`src/rtl/kim1_led_capture.sv`:
```
// kim1_led_capture: de-multiplexes the KIM-1 seven-segment scan into a
// flicker-free frame buffer with dwell filtering and persistence decay.
//
// Ports:
//   phi2         RRIOT bus clock
//   rst          asynchronous reset, active-high
//   pao, ddra    port A output / direction registers (segments on PA6..PA0)
//   pbo, ddrb    port B output / direction registers (digit code on PB4..PB1)
//   digit_seg    captured segments, digit i in [7i+6:7i], bit 0 = segment a
//   digit_lit    1 = digit i holds a live capture
//   sel_digit    registered decoded digit index, 7 = no valid select
//   frame_strobe one-cycle pulse once every digit has been captured
module kim1_led_capture #(
  parameter int NUM_DIGITS = 6,
  parameter int SEL_BASE   = 4,
  parameter int MIN_DWELL  = 8,
  parameter int PERSIST    = 20000
) (
  input  logic                    phi2,
  input  logic                    rst,
  input  logic [7:0]              pao,
  input  logic [7:0]              ddra,
  input  logic [7:0]              pbo,
  input  logic [7:0]              ddrb,
  output logic [7*NUM_DIGITS-1:0] digit_seg,
  output logic [NUM_DIGITS-1:0]   digit_lit,
  output logic [2:0]              sel_digit,
  output logic                    frame_strobe
);

  localparam int CW = $clog2(MIN_DWELL + 1);
  localparam int PW = $clog2(PERSIST + 1);

  localparam logic [4:0] SEL_LO =
    5'(SEL_BASE);
  localparam logic [4:0] SEL_HI =
    5'(SEL_BASE + NUM_DIGITS);

  localparam logic [CW-1:0] DWELL_END =
    CW'(MIN_DWELL);
  localparam logic [CW-1:0] CNT_ONE = CW'(1);

  localparam logic [PW-1:0] P_LOAD = PW'(PERSIST);
  localparam logic [PW-1:0] P_ONE  = PW'(1);

  localparam logic [NUM_DIGITS-1:0] ALL_SEEN = '1;

  typedef enum logic [1:0] {
    IDLE,
    DWELL,
    HELD
  } state_t;

  // ------------------------------------------------------------
  // Effective select and segments
  // ------------------------------------------------------------
  logic [4:0] code;
  logic       sel_ok;
  logic [2:0] idx;
  logic [6:0] seg;
  logic       unused_bits;

  assign code = {1'b0, pbo[4:1]};

  // All four select lines must be driven as outputs, otherwise the
  // code on PB4..PB1 is not what the software intends to show.
  assign sel_ok = (ddrb[4:1] == 4'hF) &&
                  (code >= SEL_LO) &&
                  (code < SEL_HI);

  assign idx = 3'(code - SEL_LO);

  // Lines configured as inputs cannot sink segment current.
  assign seg = pao[6:0] & ddra[6:0];

  assign unused_bits = ^{pao[7], ddra[7],
                         pbo[7:5], pbo[0],
                         ddrb[7:5], ddrb[0]};

  // ------------------------------------------------------------
  // Capture FSM
  // ------------------------------------------------------------
  state_t        state;
  logic [2:0]    cand_idx;
  logic [6:0]    cand_seg;
  logic [CW-1:0] cnt;

  logic [CW-1:0] cnt_inc;
  logic          same;
  logic          tracking;
  logic          do_cap;
  logic          do_ref;

  always_comb begin
    cnt_inc  = cnt + CNT_ONE;
    same     = (idx == cand_idx) &&
               (seg == cand_seg);
    tracking = sel_ok && same &&
               (state != IDLE);
    do_cap   = tracking &&
               (state == DWELL) &&
               (cnt_inc == DWELL_END);
    do_ref   = tracking &&
               (state == HELD);
  end

  always_ff @(posedge phi2 or posedge rst) begin
    if (rst) begin
      state     <= IDLE;
      cand_idx  <= '0;
      cand_seg  <= '0;
      cnt       <= '0;
      sel_digit <= 3'd7;
    end else begin
      sel_digit <= sel_ok ? idx : 3'd7;
      if (!sel_ok) begin
        state <= IDLE;
      end else if (state == IDLE || !same) begin
        // New candidate: the dwell starts over.
        state    <= DWELL;
        cand_idx <= idx;
        cand_seg <= seg;
        cnt      <= CNT_ONE;
      end else begin
        case (state)
          DWELL: begin
            cnt <= cnt_inc;
            if (cnt_inc == DWELL_END)
              state <= HELD;
          end
          default: begin
            state <= state;
          end
        endcase
      end
    end
  end

  // ------------------------------------------------------------
  // Per-digit frame buffer, persistence and frame tracking
  // ------------------------------------------------------------
  logic [NUM_DIGITS-1:0] cap_mask;
  logic [NUM_DIGITS-1:0] touch_mask;
  logic [NUM_DIGITS-1:0] seen;
  logic [PW-1:0]         persist [NUM_DIGITS];
  logic                  seen_all;

  always_comb begin
    cap_mask   = '0;
    touch_mask = '0;
    for (int i = 0; i < NUM_DIGITS; i++) begin
      if (cand_idx == 3'(i)) begin
        cap_mask[i]   = do_cap;
        touch_mask[i] = do_cap | do_ref;
      end
    end
  end

  assign seen_all = (seen == ALL_SEEN);

  always_ff @(posedge phi2 or posedge rst) begin
    if (rst) begin
      digit_seg    <= '0;
      digit_lit    <= '0;
      frame_strobe <= 1'b0;
      seen         <= '0;
      for (int i = 0; i < NUM_DIGITS; i++)
        persist[i] <= '0;
    end else begin
      frame_strobe <= seen_all;
      // A capture in the clearing cycle belongs to the new round.
      seen <= (seen_all ? '0 : seen) | cap_mask;
      for (int i = 0; i < NUM_DIGITS; i++) begin
        if (touch_mask[i]) begin
          // Refresh beats expiry on the same cycle.
          persist[i] <= P_LOAD;
          if (cap_mask[i]) begin
            digit_seg[7*i +: 7] <= cand_seg;
            digit_lit[i]        <= 1'b1;
          end
        end else if (persist[i] != '0) begin
          persist[i] <= persist[i] - P_ONE;
          if (persist[i] == P_ONE) begin
            digit_seg[7*i +: 7] <= 7'h00;
            digit_lit[i]        <= 1'b0;
          end
        end
      end
    end
  end

endmodule

```
`config.mk`:
```
export PLATFORM = asap7
export DESIGN_NAME = kim1_led_capture
export DESIGN_NICKNAME = d
export VERILOG_FILES = /design/src/rtl/kim1_led_capture.sv
export SDC_FILE = /design/constraint.sdc
export NUM_CORES = 1
export LEC_CHECK = 0
export ABC_AREA = 1
export BUFFER_PORTS_ARGS = -buffer_cell BUFx2_ASAP7_75t_R
export CAP_MARGIN = 5
export CORE_MARGIN = 1
export CORE_UTILIZATION = 55
export CORNER = TC
export CTS_CLUSTER_DIAMETER = 5
export DETAILED_ROUTE_END_ITERATION = 10
export GPL_ROUTABILITY_DRIVEN = 0
export MAX_ROUTING_LAYER = M5
export PLACE_DENSITY = 0.81
export SLEW_MARGIN = 20
export SYNTH_ARGS = -nofsm -noshare
export SYNTH_HDL_FRONTEND = slang
export SYNTH_SLANG_ARGS = --single-unit
```
`constraint.sdc`:
```
# times in ps, capacitances in fF
create_clock -name phi2 -period 740 [get_ports phi2]
set_clock_uncertainty 5 [all_clocks]
set_input_delay 148 -clock phi2 [delete_from_list [all_inputs] [get_ports phi2]]
set_output_delay 148 -clock phi2 [all_outputs]
set_load 5 [all_outputs]
```
# ---- Word-level counts from Yosys, hierarchy flattened
# Cells that the tools add are included.
dict set report totals {
  ff_bits 164
}
dict set report op_classes {
  add_sub_neg 8
  magnitude_cmp 2
  eq_ne 26
  n_mux 80
  bitwise_logic 3
  n_reduce_logical 41
}
# op n
set ops {}
lappend ops {{$mux 15} 12}
lappend ops {{$mux 7} 24}
lappend ops {{$eq 15x1->1 const B} 6}
lappend ops {{$reduce_bool 15->1} 6}
lappend ops {{$sub 15x1->15 const B} 6}
lappend ops {{$mux 1} 36}
lappend ops {{$reduce_bool 2->1} 14}
lappend ops {{$reduce_and 3->1} 6}
lappend ops {{$ne 2x2->1 const B} 6}
lappend ops {{$eq 4x4->1 const B} 2}
lappend ops {{$logic_and 1x1->1} 8}
lappend ops {{$mux 2} 4}
lappend ops {{$mux 4} 2}
lappend ops {{$and 7x7->7} 1}
lappend ops {{$eq 7x7->1} 1}
lappend ops {{$eq 3x2->1 const B} 2}
lappend ops {{$eq 3x3->1 const B} 2}
lappend ops {{$eq 6x6->1 const B} 1}
lappend ops {{$mux 6} 1}
lappend ops {{$ne 3x1->1 const B} 2}
lappend ops {{$or 6x6->6} 1}
lappend ops {{$reduce_and 2->1} 3}
lappend ops {{$add 4x1->4 const B} 1}
lappend ops {{$ge 4x3->1 const B} 1}
lappend ops {{12 further kinds} 12}

# ---- Depth between registers and ports, before layout
# Gate-level depths: netlist of run 1.
dict set report logic_depth {
  ltp_word 11
  ltp_mapped 12
  ltp_nobuf 12
}

# ---- Worst setup path after synthesis of run 1
# OpenSTA, ideal clock, no wires.
dict set report synth_path {
  path_kind {in2reg}
  start {in pbo[3]}
  end {reg digit_seg[10]}
  t_arrival_ps 381.7
  t_required_ps 708.1
  path_slack_ps 326.4
  path_stages 11
  n_path_buf 1
  path_cell_list {BUFx6f OR2x6 NAND3x2 NOR2x1 NAND2x2 NOR2x1 NAND2x2 NOR2x2 INVx3 NAND2x2 OAI21x1}
}
dict set report synth_via {
  elab_chain_cells 11
  elab_cells_between_ends 20
}
# item line_no
set synth_rtl {}
lappend synth_rtl {{start, declared} 23} ;# input logic [7:0] pbo,
lappend synth_rtl {{$sub 3x3->3 or $ge 4x3->1 (tied branches)} {71, 68}}
lappend synth_rtl {{$eq 3x3->1 or $logic_and 1x1->1 (tied branches)} {96, 67}}
lappend synth_rtl {{$logic_and 1x1->1 (on tied branches)} {96, 68}}
lappend synth_rtl {{$logic_and 1x1->1 (*) (2 in a row)} 98} ;# tracking = sel_ok && same &&
lappend synth_rtl {{$logic_and 1x1->1} 100} ;# do_cap = tracking &&
lappend synth_rtl {{$logic_and 1x1->1} 101} ;# (state == DWELL) &&
lappend synth_rtl {{$or 1x1->1} 154} ;# touch_mask[i] = do_cap | do_ref;
lappend synth_rtl {{$mux 1} 152} ;# if (cand_idx == 3'(i)) begin
lappend synth_rtl {{$ne 2x2->1 (no line) or $reduce_bool 2->1 (tied branches)} n/a}
lappend synth_rtl {{$reduce_and 3->1 (no line)} n/a}
lappend synth_rtl {{end signal, assigned by index} 178} ;# digit_seg[7*i +: 7] <= cand_seg;
lappend synth_rtl {{end, declared} 25} ;# output logic [7*NUM_DIGITS-1:0] digit_seg,
# Mark *: on every way between the ends. The rest lies on a longest branch, timed or not.
# A chain may end at the register's enable or synchronous reset.

# ---- Worst setup path after layout of run 1
dict set report layout_path {
  start {reg state[1]}
  end {reg digit_seg[20]}
}
dict set report layout_via {
  elab_chain_cells 8
  elab_cells_between_ends 15
}
# item line_no
set layout_rtl {}
lappend layout_rtl {{start, declared} 83} ;# state_t state;
lappend layout_rtl {{start signal, assigned} 132} ;# state <= state;
lappend layout_rtl {{$reduce_bool 2->1} 99} ;# (state != IDLE);
lappend layout_rtl {{$logic_and 1x1->1} 98}
lappend layout_rtl {{$logic_and 1x1->1} 100}
lappend layout_rtl {{$logic_and 1x1->1} 101}
lappend layout_rtl {{$or 1x1->1} 154}
lappend layout_rtl {{$mux 1} 152}
lappend layout_rtl {{$ne 2x2->1 (no line) or $reduce_bool 2->1 (tied branches)} n/a}
lappend layout_rtl {{$reduce_and 3->1 (no line)} n/a}
# Parallel ways exist; a longest one is shown, timed or not.

==> reports/qor.yml, run 1 <==
ys_ff_latch: 164
comb_power_share: 0.127
grt-ovfl-total: 0
fin_tns_setup_ps: 0
synth.area.top_cells: "DFFASRHQNx1, OAI21x1, NAND2x1, NOR2x1, INVx1"
dr.first_iter.drc_count: 164
maxCapViolCount: 0
path_class: "flop to flop"
holdBufCountCts: 0
outcome: "finished clean"
cp_max_fo: 17
r2r_setup_slack_ps: 292
dr_wl_m3_um: 1190
die-area_um2: 310
diodes: 0
period_minus_slack_ps: 448
p_seq_frac: 0.411
synthFlopType: "DFFASRHQNx1"
yosys_warnings: 1
dpl.hpwl_um: 1760
io_buffers: 75
worstHoldStart: "digit_seg[23]"
hp-class: "flop to flop"
drtPass1Iterations: 4
clock_latency_ps: 85
swShare: 0.292
post_cts_resize_count: 0
vias: 8504
timing.rr.start: "state[1]"
htreeDepth: 4
synth_area_um2: 134
ys_types: 43
finalHoldViolations: 0
yosysSeqAreaShare: 0.464
wirelength_um: 2360
cts_tree: "built"
worstSetupStartpointType: "flop"
power.total_w: 0.000518
r2r_end: "digit_seg[20]"
drcViolationCount: 0
fin_crit_sh: 0.606
yosys.area.top_type: "DFFASRHQNx1"
start_util: 0.560
fmax_mhz: 2230
netSwitchingPower_w: 0.000151
end_kind: "flop"
core_um2: 239
die_h_um: 17.6
vias_per_cell: 6.65
p_leak_nw: 125
final_cells: 1278
grt_usage: 0.125
rsz0062_at_grt: "false"
std_cell_rows: 57
setup_viol: 0
die_x_um: 17.6
clock-root-buffer: "BUFx4"
nets: 1185
place_inst: 1246
cts.sinks: 164
syn_inst: 905
intPower_w: 0.000367
required_ps: 797
wl_m2_um: 888
ir_worst_vdd_mv: 1.49
wl_m4_um: 225
grt_pass1_vias: 7769
finalMaxSlewViolations: 0
wl_per_cell_um: 1.84
p_clk_frac: 0.463
grt_pass1_wl_um: 3840
drtAntennaViolNets: 0
layout-drive-gt1-share: 0.225
grt_max_degree: 80
clk_pin_slew_ps: 15
avgSynthCellArea_um2: 0.148
tightest_slew_ps: 238
holdPathStages: 1
io_pins: 86
power_density_mw_per_mm2: 3360
clock_path_buffers: 2
cp_data_arrival_time_ps: 506
synth_top_area_share: 0.464
cts_inserted_buffers: 17
whs_endpoint: "digit_seg[23]"
area_growth_pct: 15.2
r2r_cells: 8
cts_setup_buffers: 0
async_reset_ff_frac: 1.00
max_slew_margin: 0.256
==> metrics by stage <==
step | setup WS [ps] | area [um2] | hold WS (ps) | util
after detailed placement | 249 | 149 | 51.9 | 0.622
after global placement | 255 | 149 | 51.5 | 0.622
final | 292 | 154 | 51.1 | 0.645
after floorplan | 272 | 141 | 49.8 | -
after CTS | 293 | 154 | 51.5 | 0.645
after global routing | 274 | 154 | 52.4 | 0.645
==> worst max-delay path, cell delays in order (launching register included) <==
cell	delay, ps
DFFASRHQNx1	87
NAND2x2	34
NOR2x2	17
AND2x6	31
INVx1	64
NOR3x2	87
NAND2x1	47
NAND2x2	28
OAI21x1	18
==> worst max path at each step <==
stage	from	endpoint	depth (start not counted)
2_1_floorplan	rst	sel_digit[0]	1
3_3_place_gp	pao[2]	digit_seg[15]	10
3_5_place_dp	pao[2]	digit_seg[16]	10
4_1_cts	state[1]	digit_seg[17]	8
5_1_grt	state[1]	digit_seg[17]	8
6_report	state[1]	digit_seg[20]	8
==> synth_stat cells (all sizes together) (3+ instances only) <==
cell type  count
AND2          49
AND3          39
AND4          13
AO21          36
AOI21         22
AOI211         6
AOI221         3
BUF           13
DFFASRHQN    164
INV          140
NAND2        106
NAND3         32
NOR2          87
NOR3          12
OA21          20
OAI21         73
OR2            4
OR3           32
OR4            5
XNOR2         10
XOR2          31
==> sequential cells by signal (all words and copies together), names as in the netlist <==
register and cells:
cand_idx 3, cand_seg 7, cnt 4, digit_lit 6, digit_seg 42, frame_strobe 1, persist 90, seen 6
sel_digit 3, state 2
==> routing by layer <==
metal,part of all wire,global-route usage
M2,0.38,0.236
M3,0.51,0.195
M4,0.096,0.0219
M5,0.020,0.0189
M6,0,-
M7,0,-
==> power by group through the flow <==
stage | clock (W) | sequential, W | combinational (W)
floorplan | 0 | 0.000218 | 0.0000551
global placement | 0 | 0.000218 | 0.0000643
detailed placement | 0 | 0.000218 | 0.0000649
CTS | 0.000241 | 0.000213 | 0.0000653
global route | 0.000249 | 0.000213 | 0.0000688
finish | 0.000240 | 0.000213 | 0.0000656
==> cell usage in the layout, fill, tap and decap left out, types with 21 or more instances in the layout <==
| master | instances |
|---|---|
| NAND2x1 | 89 |
| TIEHIx1 | 164 |
| XOR2x2 | 31 |
| DFFASRHQNx1 | 164 |
| NAND3x1 | 30 |
| OAI21x1 | 73 |
| AND3x1 | 39 |
| AOI21x1 | 22 |
| OR3x1 | 32 |
| NOR2x1 | 84 |
| BUFx2 | 78 |
| AND2x2 | 46 |
| BUFx10 | 21 |
| INVx1 | 125 |
| AO21x1 | 36 |
==> cells by family (layout without fill, tap and decap cells) <==
| group | Yosys count | count (layout) | share of synthesized area |
|---|---|---|---|
| compound gates | 164 | 164 | 0.138 |
| xor+xnor | 41 | 41 | 0.0492 |
| buf+inv | 153 | 249 | 0.0574 |
| flops | 164 | 164 | 0.464 |
| other cells | 1 | 164 | 0.000327 |
| simple gates | 382 | 382 | 0.291 |
==> cell type report <==
class | count | area (um2)
clock buffer | 28 | 5.13
clock inverter | 4 | 0.350
inverter | 140 | 6.47
multi-input combinational | 587 | 64.0
tie | 164 | 7.17
timing repair buffer | 77 | 5.64
fill | 1205 | 85.1
sequential | 164 | 62.2
tap | 114 | 3.32
Note: power is estimated with default switching activity, not from simulation.
==> run 2, diff against run 1 <==
--- a/config.mk
+++ b/config.mk
@@ -5,17 +5,17 @@
 export SDC_FILE = /design/constraint.sdc
 export NUM_CORES = 1
 export LEC_CHECK = 0
-export ABC_AREA = 1
+export ABC_AREA = 0
 export BUFFER_PORTS_ARGS = -buffer_cell BUFx2_ASAP7_75t_R
 export CAP_MARGIN = 5
 export CORE_MARGIN = 1
-export CORE_UTILIZATION = 55
+export CORE_UTILIZATION = 60
 export CORNER = TC
 export CTS_CLUSTER_DIAMETER = 5
 export DETAILED_ROUTE_END_ITERATION = 10
 export GPL_ROUTABILITY_DRIVEN = 0
 export MAX_ROUTING_LAYER = M5
-export PLACE_DENSITY = 0.81
+export PLACE_DENSITY = 0.84
 export SLEW_MARGIN = 20
 export SYNTH_ARGS = -nofsm -noshare
 export SYNTH_HDL_FRONTEND = slang
==> constraint.sdc (replaced) <==
# times in ps, capacitances in fF
create_clock -name phi2 -period 460 [get_ports phi2]
set_clock_uncertainty 5 [all_clocks]
set_input_delay 92 -clock phi2 [delete_from_list [all_inputs] [get_ports phi2]]
set_output_delay 92 -clock phi2 [all_outputs]
set_load 5 [all_outputs]
==> reports/qor.yml, run 2 <==
rsz0062_at_grt: "false"
slowest_stage: "DFFASRHQNx1"
holdPathStages: 2
comb_power_share: 0.098
synth_common_cells: "DFFASRHQNx1, INVx1, NAND2x1, AND3x1, AND2x2"
drcViolationCount: 0
max_slew_margin: 0.391
ys_ff_latch: 164
period_minus_slack_ps: 406
path_class: "flop to flop"
std_cell_rows: 52
final_cell_area_um2: 144
grt_pass1_wl_um: 3560
cts_inserted_buffers: 17
setup_viol: 0
drtPass1Iterations: 4
fmax_mhz: 2460
tightest_slew_ps: 195
vias_per_cell: 7.09
reg_top3: "persist: 90 flops, digit_seg: 42 flops, cand_seg: 7 flops"
end_kind: "flop"
clock_path_buffers: 2
required_ps: 514
clock-root-buffer: "BUFx4"
maxCapViolCount: 0
die_h_um: 16.3
fin_tns_setup_ps: 0
synthFlopType: "DFFASRHQNx1"
drtAntennaViolNets: 0
dpl.hpwl_um: 1540
holdBufCountCts: 0
wl_per_cell_um: 1.89
syn_inst: 790
yosysMostFrequentCell: "DFFASRHQNx1"
power_density_mw_per_mm2: 5610
critical_path.cell_chain: "AO32x1, OR3x1, OR5x1, OR5x1, AO33x2, OAI22x1"
io_buffers: 75
htreeDepth: 4
netSwitchingPower_w: 0.000232
placed_area_um2: 138
intPower_w: 0.000575
async_reset_ff_frac: 1.00
cts.sinks: 164
die-area_um2: 267
yosys.area.top_type: "DFFASRHQNx1"
io_pins: 86
final_core_util: 0.718
start_util: 0.615
ir_worst_vdd_mv: 2.48
cp_data_arrival_time_ps: 461
p_leak_nw: 119
cts_setup_buffers: 0
post_cts_resize_count: 0
dr.first_iter.drc_count: 187
finalMaxSlewViolations: 0
p_clk_frac: 0.470
grt_max_degree: 79
hp-class: "input port to flop"
wirelength_um: 2180
area_growth_pct: 16.8
cts_tree: "built"
yosys_warnings: 1
fin_crit_sh: 0.883
diodes: 0
largest_reg_flops: 90
avgSynthCellArea_um2: 0.156
vias: 8166
finalHoldViolations: 0
synth_area_um2: 123
slowest_delay_ps: 79
outcome: "finished clean"
synth_top_area_share: 0.505
p_seq_frac: 0.432
layout-drive-gt1-share: 0.282
regMostFlops: "persist"
core_um2: 200
grt_usage: 0.134
grt-ovfl-total: 0
nets: 1069
clock_latency_ps: 86
synth.area.top_cells: "DFFASRHQNx1, NAND2x1, XNOR2x2, AND3x1, INVx1"
worstSetupStartpointType: "flop"
die_x_um: 16.3
yosysSeqAreaShare: 0.505
mostFrequentLayoutCells: "DFFASRHQNx1, TIEHIx1, INVx1"
clk_pin_slew_ps: 17
nFillCells: 1005
cp_max_fo: 11
ys_types: 35
crit_top_cell: "OR5x1"
grt_pass1_vias: 7374
r2r_cells: 6
swShare: 0.287
==> run 2: cell types whose count changed after synthesis, moves of 21 or more <==
cell     before  now
AND4x1       13   35
AO21x1       36   15
INVx1       126   90
NAND3x1      30    4
OAI21x1      73    9
XNOR2x2       9   40
NOR2x1       84   35
OA211x2       0   31
OR3x1        32    9
==> run 2: worst max-delay path, delay by kind of cell, from the launching register on <==
kind | cells | cell delay (ps)
flops | 1 | 79
compound gates | 3 | 130
simple gates | 3 | 163
==> run 2: through the flow <==
stage	setup WS (ps)	cells	total power, W	hold slack (ps)
final	53.6	1152	0.000807	18.1
after global routing	40.7	1152	0.000827	15.3
after CTS	57.7	1152	0.000810	16.0
after global placement	32.0	1120	0.000434	51.2
after detailed placement	29.2	1120	0.000435	51.9
after floorplan	48.4	953	0.000419	49.4
==> run 2: cells by family (layout without fill, tap and decap cells) <==
family / Yosys count / after routing / synth area share
DFF: 164 / 164 / 0.505
other: 1 / 164 / 0.000355
AOI/OAI and AO/OA: 145 / 145 / 0.135
and+or+nand+nor: 303 / 303 / 0.232
xor gates and xnor gates: 57 / 57 / 0.0746
buffers and inverters: 120 / 215 / 0.0529
==> run 2: final timing paths <==
check	from	to	slack [ps]
max	state[0]	digit_seg[40]	54
min	pbo[3]	sel_digit[2]	18
max reg2reg	state[0]	digit_seg[40]	54
min reg2reg	seen[1]	seen[1]	51
max in group asynchronous	rst	persist[10]	289
min in group asynchronous	rst	digit_seg[14]	33
==> run 2: routing by layer <==
layer	wire, um	track usage	vias to the layer above
M5	65	0.0278	0
M2	764	0.252	4529
M1	-	-	3033
M3	1110	0.204	540
M7	0	-	-
M6	0	-	0
M4	245	0.0207	64
==> run 2: area by class of cell <==
class,count,area [um2],area share
clock inverters,10,1.44,0.0100
inverters,90,3.98,0.0277
clock buffers,22,4.36,0.0303
multi-input cells,505,54.4,0.378
flip-flops and latches,164,62.2,0.432
well taps,104,3.03,0.0211
tie cells,164,7.17,0.0499
repair buffers,93,7.22,0.0502
==> run 2: power by group through the flow <==
stage	registers, W	clock network [W]	logic (W)
floorplan	0.000356	0	0.0000628
global placement	0.000357	0	0.0000776
detailed placement	0.000357	0	0.0000784
CTS	0.000349	0.000383	0.0000788
global route	0.000349	0.000394	0.0000838
finish	0.000349	0.000379	0.0000792
